$ cat config.mk
export PLATFORM = ihp-sg13g2
export DESIGN_NAME = alu_mc_param_flat
export DESIGN_NICKNAME = d
export VERILOG_FILES = /design/src/rtl/alu_mc_param_if.sv /design/src/rtl/alu_mc_param.sv /design/src/flat_wrapper.sv
export SDC_FILE = /design/constraint.sdc
export NUM_CORES = 1
export LEC_CHECK = 0
export ABC_AREA = 1
export BUFFER_PORTS_ARGS = -buffer_cell sg13g2_buf_2
export CAP_MARGIN = 20
export CORE_ASPECT_RATIO = 0.8
export CORE_MARGIN = 20
export CORE_UTILIZATION = 46
export DETAILED_ROUTE_END_ITERATION = 10
export HOLD_SLACK_MARGIN = 0.05
export PLACE_DENSITY = 0.65
export SYNTH_ARGS = -nofsm -noshare
export SYNTH_HDL_FRONTEND = slang
export SYNTH_SLANG_ARGS = --single-unit
$ cat constraint.sdc
create_clock -name clk -period 1.8 [get_ports clk]
set_input_delay 0.36 -clock clk [delete_from_list [all_inputs] [get_ports clk]]
set_output_delay 0.36 -clock clk [all_outputs]
set_load 0.005 [all_outputs]
$ cat src/rtl/alu_mc_param_if.sv
// Request/response bundle for the multi-cycle ALU: operands and opcode in,
// registered result, flags and status out.
interface alu_mc_param_if #(parameter int W = 4);
  logic           start;
  logic [W-1:0]   a;
  logic [W-1:0]   b;
  logic [1:0]     ctrl;
  logic [2*W-1:0] y;
  logic           c;
  logic           err;
  logic           busy;
  logic           done;

  modport master (output start, a, b, ctrl, input y, c, err, busy, done);
  modport slave  (input start, a, b, ctrl, output y, c, err, busy, done);
endinterface

$ cat src/rtl/alu_mc_param.sv
// Multi-cycle ALU: single-cycle ADD/SUB, W-iteration shift-add MUL and
// restoring DIV, with a one-cycle done pulse and registered result.
module alu_mc_param #(
  parameter int W = 4
) (
  input  logic          clk,
  input  logic          reset,
  alu_mc_param_if.slave bus
);
  typedef enum logic [1:0] {IDLE, RUN, DONE} state_t;

  state_t         st, st_nxt;
  logic           run_div;
  logic [W-1:0]   cnt, mplier, divisor;
  logic [2*W-1:0] mcand, acc;
  logic [W:0]     sum, dif, rem_sh;
  logic [W-1:0]   rem_new;
  logic           ge;
  logic [2*W-1:0] mul_nxt, div_nxt;
  logic           accept, last, divz;

  assign accept = (st == IDLE) && bus.start;
  assign last   = (st == RUN) && (cnt == W'(1));
  assign divz   = (bus.ctrl == 2'b11) && (bus.b == '0);
  assign sum    = {1'b0, bus.a} + {1'b0, bus.b};
  assign dif    = {1'b0, bus.a} - {1'b0, bus.b};

  // MUL step: acc holds the partial product, mcand the shifted multiplicand.
  assign mul_nxt = mplier[0] ? acc + mcand : acc;

  // DIV step: acc = {remainder, dividend/quotient}; shift one dividend bit in.
  assign rem_sh  = acc[2*W-1:W-1];
  assign ge      = rem_sh >= {1'b0, divisor};
  assign rem_new = ge ? W'(rem_sh - {1'b0, divisor}) : rem_sh[W-1:0];
  assign div_nxt = {rem_new, acc[W-2:0], ge};

  always_ff @(posedge clk) begin
    if (reset) st <= IDLE;
    else       st <= st_nxt;
  end

  always_comb begin
    st_nxt = st;
    case (st)
      IDLE: if (bus.start) st_nxt = (bus.ctrl[1] && !divz) ? RUN : DONE;
      RUN:  if (last) st_nxt = DONE;
      DONE: st_nxt = IDLE;
      default: st_nxt = IDLE;
    endcase
  end

  always_comb begin
    bus.busy = (st != IDLE);
    bus.done = (st == DONE);
  end

  always_ff @(posedge clk) begin
    if (reset) begin
      run_div <= 1'b0;
      cnt     <= '0;
      mplier  <= '0;
      divisor <= '0;
      mcand   <= '0;
      acc     <= '0;
      bus.y   <= '0;
      bus.c   <= 1'b0;
      bus.err <= 1'b0;
    end else if (accept) begin
      run_div <= bus.ctrl[0];
      cnt     <= W'(W);
      case (bus.ctrl)
        2'b00: begin
          bus.y   <= {{W{1'b0}}, sum[W-1:0]};
          bus.c   <= sum[W];
          bus.err <= 1'b0;
        end
        2'b01: begin
          bus.y   <= {{W{1'b0}}, dif[W-1:0]};
          bus.c   <= dif[W];
          bus.err <= 1'b0;
        end
        2'b10: begin
          acc    <= '0;
          mcand  <= {{W{1'b0}}, bus.a};
          mplier <= bus.b;
        end
        default: begin
          if (divz) begin
            bus.y   <= '0;
            bus.c   <= 1'b0;
            bus.err <= 1'b1;
          end else begin
            acc     <= {{W{1'b0}}, bus.a};
            divisor <= bus.b;
          end
        end
      endcase
    end else if (st == RUN) begin
      cnt <= cnt - W'(1);
      if (run_div) begin
        acc <= div_nxt;
      end else begin
        acc    <= mul_nxt;
        mcand  <= mcand << 1;
        mplier <= mplier >> 1;
      end
      // Only the final step is published; partial values never reach y.
      if (last) begin
        bus.y   <= run_div ? div_nxt : mul_nxt;
        bus.c   <= 1'b0;
        bus.err <= 1'b0;
      end
    end
  end
endmodule

$ cat src/flat_wrapper.sv
// flat-port wrapper written by rule: the top's interface ports become plain ports
module alu_mc_param_flat 
#(
  parameter int W = 4
)
  (clk, reset, bus_start, bus_a, bus_b, bus_ctrl, bus_y, bus_c, bus_err, bus_busy, bus_done);
  alu_mc_param_if #(.W(W)) bus_i ();
  input  logic clk;
  input  logic reset;
  input wire logic [$bits(bus_i.start)-1:0] bus_start;
  input wire logic [$bits(bus_i.a)-1:0] bus_a;
  input wire logic [$bits(bus_i.b)-1:0] bus_b;
  input wire logic [$bits(bus_i.ctrl)-1:0] bus_ctrl;
  output wire logic [$bits(bus_i.y)-1:0] bus_y;
  output wire logic [$bits(bus_i.c)-1:0] bus_c;
  output wire logic [$bits(bus_i.err)-1:0] bus_err;
  output wire logic [$bits(bus_i.busy)-1:0] bus_busy;
  output wire logic [$bits(bus_i.done)-1:0] bus_done;
  assign bus_i.start = bus_start;
  assign bus_i.a = bus_a;
  assign bus_i.b = bus_b;
  assign bus_i.ctrl = bus_ctrl;
  assign bus_y = bus_i.y;
  assign bus_c = bus_i.c;
  assign bus_err = bus_i.err;
  assign bus_busy = bus_i.busy;
  assign bus_done = bus_i.done;
  alu_mc_param #(.W(W)) u_core (.clk(clk), .reset(reset), .bus(bus_i));
endmodule
After elaboration in Yosys (flattened, before gate mapping)
Index checks and enable logic that the tools add are counted.
{"block": "word_totals", "register_bits": 41, "in_bits": 13, "output_inout_bits": 12, "wordCells": 88}
{"block": "op_classes", "add_sub_neg": 5, "order_cmp": 1, "n_eq_ne": 15, "muxes": 34, "n_bitwise": 2, "n_reduce_logical": 20}
{"cell": "8-bit two-way mux", "n": 13}
{"cell": "8-bit one-hot mux with 3 select lines", "n": 1}
{"cell": "4-bit two-way mux", "n": 5}
{"cell": "8-bit one-hot mux with 2 select lines", "n": 1}
{"cell": "2-bit != test (second input constant)", "n": 5}
{"cell": "3-bit AND reduction", "n": 3}
{"cell": "8-bit adder", "n": 1}
{"cell": "4-bit AND reduction", "n": 2}
{"cell": "2-bit == test (second input constant)", "n": 3}
{"cell": "1-bit two-way mux", "n": 6}
{"cell": "2-bit two-way mux", "n": 3}
{"cell": "3-bit two-way mux", "n": 2}
{"cell": "3-bit != test (second input constant)", "n": 2}
{"cell": "2-bit nonzero test", "n": 3}
{"cell": "4-bit by 4-bit adder with 5-bit output", "n": 1}
{"cell": "5-bit by 4-bit >= comparator with 1-bit output", "n": 1}
{"cell": "4-bit by 4-bit subtractor with 5-bit output", "n": 1}
{"cell": "2-bit by 1-bit == test with 1-bit output (second input constant)", "n": 2}
{"cell": "4-bit by 1-bit == test with 1-bit output (second input constant)", "n": 1}
{"cell": "1-bit logical AND", "n": 4}
{"cell": "2-bit logical NOT", "n": 2}
{"cell": "4-bit logical NOT", "n": 1}
{"cell": "4-bit != test (second input constant)", "n": 1}
{"cell": "2-bit one-hot mux with 2 select lines", "n": 1}
{"cell": "10 further kinds", "n": 12}

Logic depth before layout (Yosys ltp)
Gate-level depths: netlist of the first run.
{"block": "depth", "ltp_word": 7, "ltp_mapped": 18}

Worst setup path before layout of the first run
OpenSTA, ideal clock, no wires.
{"block": "synth_timing", "path_type": "input to register", "start": "input bus_ctrl[0]", "end": "register, netlist name u_core.bus.y[3]", "setup_time_ns": 0.120, "arrival_time_ns": 1.219, "required_time_ns": 1.680, "setup_slack_ns": 0.461, "cell_stages": 10, "n_path_buf": 1, "cell_sequence": "inv_1 > nor2_1 > nand4_1 > nand2_1 > o21ai_1 > nor2b_1 > inv_1 > buf_1 > nor3_1 > nor2_1"}
{"block": "synth_between", "elab_chain_cells": 4, "elab_cells_between_ends": 10}
{"item": "from (decl)", "line": "flat_wrapper.sv:13", "text": "input wire logic [$bits(bus_i.ctrl)-1:0] bus_ctrl;"}
{"item": "2-bit == test", "line": "alu_mc_param.sv:24", "text": "assign divz = (bus.ctrl == 2'b11) && (bus.b == '0);"}
{"item": "1-bit logical AND", "line": "alu_mc_param.sv:24"}
{"item": "4-bit != test (no line)"}
{"item": "4-bit AND reduction (no line)"}
Several ways; a longest one is shown, not always the timed one.
A chain may end at the register's enable or synchronous reset.

Worst setup path in the final report of the first run
{"block": "layout_timing", "start": "register u_core.acc[3]", "end": "register u_core.acc[7]"}
{"block": "layout_between", "elab_chain_cells": 5, "elab_cells_between_ends": 8}
{"item": "from (decl)", "line": "alu_mc_param.sv:15", "text": "logic [2*W-1:0] mcand, acc;"}
{"item": "from (signal assigned)", "line": "alu_mc_param.sv:93", "text": "acc <= {{W{1'b0}}, bus.a};"}
{"item": "from (signal assigned)", "line": "alu_mc_param.sv:101", "text": "acc <= div_nxt;"}
{"item": "from (signal assigned)", "line": "alu_mc_param.sv:103", "text": "acc <= mul_nxt;"}
{"item": "8-bit adder (tied with other cells)", "line": "alu_mc_param.sv:29", "text": "assign mul_nxt = mplier[0] ? acc + mcand : acc;"}
{"item": "8-bit two-way mux or 4-bit two-way mux (tied branches)", "line": "alu_mc_param.sv:29, alu_mc_param.sv:34"}
{"item": "8-bit two-way mux *", "line": "alu_mc_param.sv:100", "text": "if (run_div) begin"}
{"item": "8-bit two-way mux *", "line": "alu_mc_param.sv:98", "text": "end else if (st == RUN) begin"}
{"item": "8-bit two-way mux *", "line": "alu_mc_param.sv:68", "text": "end else if (accept) begin"}
Every way passes the cells marked *; elsewhere a longest branch is shown, timed or not. The select of a mux whose other input is x is not followed.

==> results of run 1 <==
-- per-stage QoR --
| stage | setup slack, ns | instances |
|---|---|---|
| after floorplan | 0.461 | 398 |
| after global placement | 0.143 | 429 |
| after detailed placement | 0.136 | 429 |
| after CTS | 0.264 | 445 |
| after global routing | 0.0809 | 445 |
| final | 0.255 | 445 |
-- kinds of logic after synthesis --
| group | synth area share |
|---|---|
| AO/OA/AOI/OAI | 0.232 |
| XOR/XNOR | 0.0552 |
| buffers and inverters | 0.0755 |
| flip-flops | 0.424 |
| other | 0.00153 |
| AND/OR/NAND/NOR | 0.211 |
-- final cells by class --
cell class / instances / area, sq um / share of cell area
multi-input combinational: 256 / 2360 / 0.433
sequential: 41 / 2010 / 0.368
timing repair buffer: 42 / 348 / 0.0638
tie: 41 / 298 / 0.0545
inverter: 49 / 274 / 0.0502
clock buffer: 9 / 131 / 0.0239
clock inverter: 7 / 38.1 / 0.00698
-- critical path, stage by stage (launching register included) --
cell and delay, ns:
dfrbpq_1 0.24, inv_1 0.08, nand2_2 0.06, nand2_1 0.05
o21ai_1 0.08, nand2_2 0.05, o21ai_1 0.08, nand2_1 0.05
nand3_1 0.23, inv_2 0.09, o21ai_1 0.09, a21oi_1 0.10
nand2_2 0.10, a21oi_1 0.11
-- cells in the mapped netlist --
library cell	n	area [sq um]
a21oi_2	2	29.0
a21oi_1	63	572
nor4_2	1	21.8
xor2_1	11	160
nor2b_1	3	27.2
a21o_1	4	50.8
nand4_1	1	10.9
nand3b_1	3	38.1
nor2_1	34	247
tiehi	1	7.26
o21ai_1	39	354
inv_1	45	245
nand2_2	9	98.0
or2_2	1	10.9
a22oi_1	2	21.7
nand2b_1	1	9.07
inv_2	4	29.0
dfrbpq_1	41	2010
buf_2	2	18.1
nand3_1	8	72.6
a221oi_1	5	72.6
buf_1	9	65.3
xnor2_1	7	102
nor3_1	8	72.6
nand2_1	54	392
-- per-layer routing --
| layer | track usage | vias to the layer above |
|---|---|---|
| Metal3 | 0.121 | 55 |
| Metal1 | - | 1347 |
| Metal5 | 0 | - |
| Metal4 | 0 | 0 |
| Metal2 | 0.155 | 1093 |
-- how the worst min path moves through the flow --
stage | start | to | slack, ns | depth (start not counted)
2_1_floorplan | u_core.mcand[7]$_SDFFE_PP0P_ | u_core.mcand[7]$_SDFFE_PP0P_ | 0.28 | 2
5_1_grt | reset | u_core.acc[4]$_SDFFE_PP0P_ | 0.33 | 2
4_1_cts | u_core.bus.c$_SDFFE_PP0P_ | u_core.bus.c$_SDFFE_PP0P_ | 0.31 | 2
3_3_place_gp | u_core.mcand[7]$_SDFFE_PP0P_ | u_core.mcand[7]$_SDFFE_PP0P_ | 0.30 | 2
6_report | u_core.bus.c$_SDFFE_PP0P_ | u_core.bus.c$_SDFFE_PP0P_ | 0.31 | 2
3_5_place_dp | u_core.bus.err$_SDFFE_PP0P_ | u_core.bus.err$_SDFFE_PP0P_ | 0.29 | 2
-- report_power, final --
part / switching, W / total, W / internal (W)
clock network: 0.000234 / 0.000430 / 0.000196
logic: 0.000230 / 0.000352 / 0.000122
registers: 0.0000401 / 0.00136 / 0.00132
-- flip-flops by register name (all words and copies together) (netlist names) --
| name | cells |
|---|---|
| u_core.acc | 8 |
| u_core.bus.c | 1 |
| u_core.bus.err | 1 |
| u_core.bus.y | 8 |
| u_core.cnt | 4 |
| u_core.divisor | 4 |
| u_core.mcand | 8 |
| u_core.mplier | 4 |
| u_core.run_div | 1 |
| u_core.st | 2 |
==> summary.md, run 1 <==
| Metric | Value |
|---|---|
| R2R Path Start | u_core.acc[3]$_SDFFE_PP0P_ |
| DRC viols | 0 |
| CP endpoint | u_core.acc[7]$_SDFFE_PP0P_ |
| Crit start category | flop |
| Routed WL per cell | 21.8 um |
| Clock Latency Late Sink | 0.24 ns |
| Yosys reg bits | 41 |
| Antenna viol nets, final | 0 |
| Metal3 routed WL | 4830 um |
| Resize count post-CTS | 0 |
| Clock Path Buffers | 2 |
| Placed Area | 5290 sq um |
| RR Endpoint | u_core.acc[7]$_SDFFE_PP0P_ |
| Layout area overhead | 15.3% |
| Critical path type | reg2reg |
| Relative slew slack | 0.895 |
| Crit path from | u_core.acc[3]$_SDFFE_PP0P_ |
| Final #Nets | 453 |
| Io pins | 25 |
| HP Class | reg2reg |
| Worst-margin pin slew | 0.264 ns |
| CP endpoint kind | flop |
| Mean post-synth cell area | 13.2 sq um |
| Sinks on Clock Net | 41 |
| R2r setup slk | 0.25 ns |
| Crit path arrival time | 1.64 ns |
| Cell row count | 23 |
| MaxCap Viol Count | 0 |
| Worst VDD drop | 3.01 mV |
| Commonest cells after routing, fill and taps aside | a21oi_1, nand2_1, inv_1 |
| DRT iter0 DRCs | 133 |
| Vias in the first global route | 2544 |
| Critical Path RT | 1.90 ns |
| WHS | 0.307 ns |
| Total GRT Usage | 0.0682 |
| Minimum clock period | 1.55 ns |
| CTS root buffer | buf_4 |
| Share of cells above drive strength 1 | 0.112 |
| CTS tree | built |
| Vias per cell | 5.61 |
| Total number of vias | 2495 |
| Post-route cell area | 5460 sq um |
| Post-CTS setup buffers | 0 |
| Cts-stage hold buffer count | 0 |
| Largest fanout on the critical path | 6 |
| GR Overflow Total | 0 |
| RSZ-0062 raised after global routing | no |
| Power Dens Cells | 392 nW/um^2 |
| RD Place Congestion | 0.518 |
| Final Power | 0.00214 W |
| Mapped Cells | 358 |
| Period utilisation layout | 0.858 |
| Dpl hpwl | 7700 um |
| Largest net degree at the start of global routing | 9 |
| Post-Route WL | 9700 um |
| Status | complete, no violations |
| N_taps | 0 |
| Fill cells | 574 |
| Clock transition at the registers of the reported paths | 0.05 ns |
| Routed wl Metal4 | 242 um |
| Most common cell after layout, fill and taps aside | a21oi_1 |
| Core area | 9810 sq um |
| Initial Util | 0.483 |
| Drt pass-1 iters | 4 |
| Max-fanout violation count | 0 |
| Die height | 131 um |
| Chip width | 153 um |
| # setup viols final | 0 |
| Antenna violations before repair | 0 |
| F_max | 647 MHz |
| Final Util | 0.557 |
| Worst r2r path cells | 13 |
| Clock skew | 0.00730 ns |
| Max-slew violation count | 0 |
| Htree depth | 3 |
| Netlist Area Pre-Place | 4730 sq um |
| Global-route wire length before repair | 15600 um |
| Number of library cell types mapped by synthesis | 25 |
| Pleak | 290 nW |
| WL Metal2 | 4630 um |
| Seq/Total Area, Yosys | 0.424 |
| Hold Vio Cnt, Final | 0 |
| DR top layer | Metal4 |
| Setup TNS | 0 ns |
| IO Port Bufs | 24 |
| Diode count | 0 |
| Total number of yosys warnings | 1 |
| Die area | 20100 sq um |
| Num CTS Buffers | 9 |
Note: power is estimated with default switching activity, not from simulation.
==> run 2, diff against run 1 <==
--- a/config.mk
+++ b/config.mk
@@ -12,6 +12,7 @@
 export CORE_MARGIN = 20
 export CORE_UTILIZATION = 46
 export DETAILED_ROUTE_END_ITERATION = 10
+export GPL_TIMING_DRIVEN = 0
 export HOLD_SLACK_MARGIN = 0.05
 export PLACE_DENSITY = 0.65
 export SYNTH_ARGS = -nofsm -noshare
==> run 2 against run 1 <==
Net effect:
- fmax is 4.9% lower
- non-clock buffer count is 3 higher
- worst setup slack worse by 0.080 ns
- sequential cell count stayed put
- final cell count is 0.67% higher
- critical path depth is 3 lower
- design area is 0.43% higher
- wire length is 2.3% higher
- sequential share of layout area is 0.16 points lower
- clock skew is 0.0014 ns lower
- critical endpoint is now u_core.cnt[3]$_SDFFE_PP0P_
- largest power group unchanged
==> summary.md, run 2 (synthesis results as in run 1) <==
| Metric | Value |
|---|---|
| Status | complete, no violations |
| Clock transition at the registers of the reported paths | 0.05 ns |
| Critical path type | reg2reg |
| Worst Hold Path Cells | 2 |
| Antenna violations before repair | 0 |
| Worst r2r path cells | 10 |
| Max-slew violation count | 0 |
| Worst VDD drop | 3.95 mV |
| Worst-margin pin slew | 0.298 ns |
| DRC viols | 0 |
| Final Power | 0.00214 W |
| Most common cell after layout, fill and taps aside | a21oi_1 |
| N_taps | 0 |
| Worst Hold Launch | u_core.bus.c$_SDFFE_PP0P_ |
| Htree depth | 3 |
| Routed WL per cell | 22.2 um |
| Period utilisation layout | 0.903 |
| HP Class | reg2reg |
| Fill cells | 595 |
| Crit path arrival time | 1.72 ns |
| Antenna viol nets, final | 0 |
| # setup viols final | 0 |
| Post-Route WL | 9930 um |
| Max-fanout violation count | 0 |
| Core area | 9810 sq um |
| Final #Nets | 456 |
| Final std cells w/o fill | 448 |
| Final Util | 0.559 |
| Dpl ws | 0.0619 ns |
| Layout area overhead | 15.8% |
| RSZ-0062 raised after global routing | no |
| Num CTS Buffers | 9 |
| GR Overflow Total | 0 |
| Dpl hpwl | 7920 um |
| Diode count | 0 |
| CTS root buffer | buf_4 |
| Cts-stage hold buffer count | 0 |
| Die area | 20100 sq um |
| Global-route wire length before repair | 15900 um |
| Routed wl Metal4 | 497 um |
| Critical Path RT | 1.90 ns |
| Top flop regs | u_core.acc (8), u_core.bus.y (8), u_core.mcand (8) |
| IO Port Bufs | 23 |
| DP Cell Count | 432 |
| Post-CTS setup buffers | 0 |
| RR Endpoint | u_core.cnt[3]$_SDFFE_PP0P_ |
| RD Place Congestion | 0.509 |
| Power Dens Cells | 391 nW/um^2 |
| Resize count post-CTS | 0 |
| Clock skew | 0.00591 ns |
| Total GRT Usage | 0.0699 |
| F_max | 615 MHz |
| Share of cells above drive strength 1 | 0.114 |
| WL Metal2 | 4330 um |
| Hold endpoint | u_core.bus.c$_SDFFE_PP0P_ |
| Cell row count | 23 |
| Clock Latency Late Sink | 0.23 ns |
| Minimum clock period | 1.63 ns |
| Largest fanout on the critical path | 8 |
| Largest net degree at the start of global routing | 9 |
| Total number of vias | 2553 |
| Vias in the first global route | 2585 |
| Clock Path Buffers | 2 |
| CP endpoint kind | flop |
| Sinks on Clock Net | 41 |
| Commonest cells after routing, fill and taps aside | a21oi_1, nand2_1, inv_1 |
| Crit start category | flop |
| Die height | 131 um |
| Chip width | 153 um |
| Worst setup margin | 0.175 ns |
| Hold Vio Cnt, Final | 0 |
| R2r setup slk | 0.17 ns |
| Setup TNS | 0 ns |
| Pleak | 285 nW |
| Relative slew slack | 0.881 |
| Metal3 routed WL | 5100 um |
| DRT iter0 DRCs | 127 |
| Vias per cell | 5.70 |
| Drt pass-1 iters | 4 |
| CTS tree | built |
| Io pins | 25 |
| Initial Util | 0.483 |
| MaxCap Viol Count | 0 |
| R2R Path Start | u_core.st[0]$_SDFFE_PP0P_ |
## run 2: worst max-delay path by stage
stage                               from                           end
2_1_floorplan                bus_ctrl[0]  u_core.bus.y[3]$_SDFFE_PP0P_
3_3_place_gp                 bus_ctrl[0]  u_core.bus.y[0]$_SDFFE_PP0P_
3_5_place_dp                 bus_ctrl[0]  u_core.bus.y[0]$_SDFFE_PP0P_
4_1_cts        u_core.st[0]$_SDFFE_PP0P_    u_core.cnt[3]$_SDFFE_PP0P_
5_1_grt        u_core.st[0]$_SDFFE_PP0P_    u_core.cnt[3]$_SDFFE_PP0P_
6_report       u_core.st[0]$_SDFFE_PP0P_    u_core.cnt[3]$_SDFFE_PP0P_
## run 2: critical path, cell delays in order, from the launching register on
cell and delay (ns):
dfrbpq_1 0.23, nor2_1 0.07, inv_1 0.06, nor2_1 0.09
inv_1 0.06, buf_1 0.11, buf_1 0.19, buf_1 0.15
buf_1 0.22, nand2_1 0.18, nor3_1 0.13
## run 2: per-stage QoR
step	instance area, sq um	hold slack (ns)
after floorplan	5020	0.279
after global placement	5230	0.289
after detailed placement	5310	0.293
after CTS	5480	0.308
after global routing	5480	0.314
final	5480	0.313
## run 2: layout make-up
class / instances / area (sq um) / share of cell area
Multi-Input combinational cell: 256 / 2360 / 0.431
Timing Repair Buffer: 34 / 288 / 0.0526
Inverter: 49 / 274 / 0.0500
Tie cell: 41 / 298 / 0.0543
Sequential cell: 41 / 2010 / 0.366
Clock inverter: 7 / 38.1 / 0.00695
Clock buffer: 9 / 131 / 0.0238
Buffer: 11 / 83.5 / 0.0152
## run 2: report_power, final
group / switching [W] / internal [W]
sequential: 0.0000383 / 0.00132
clock: 0.000231 / 0.000196
combinational: 0.000236 / 0.000125
## run 2: per-layer routing
metal | share of wire | global-route usage | up-vias
Metal2 | 0.44 | 0.154 | 1134
Metal1 | - | - | 1347
Metal5 | 0 | 0 | -
Metal4 | 0.050 | 0 | 0
Metal3 | 0.51 | 0.128 | 72
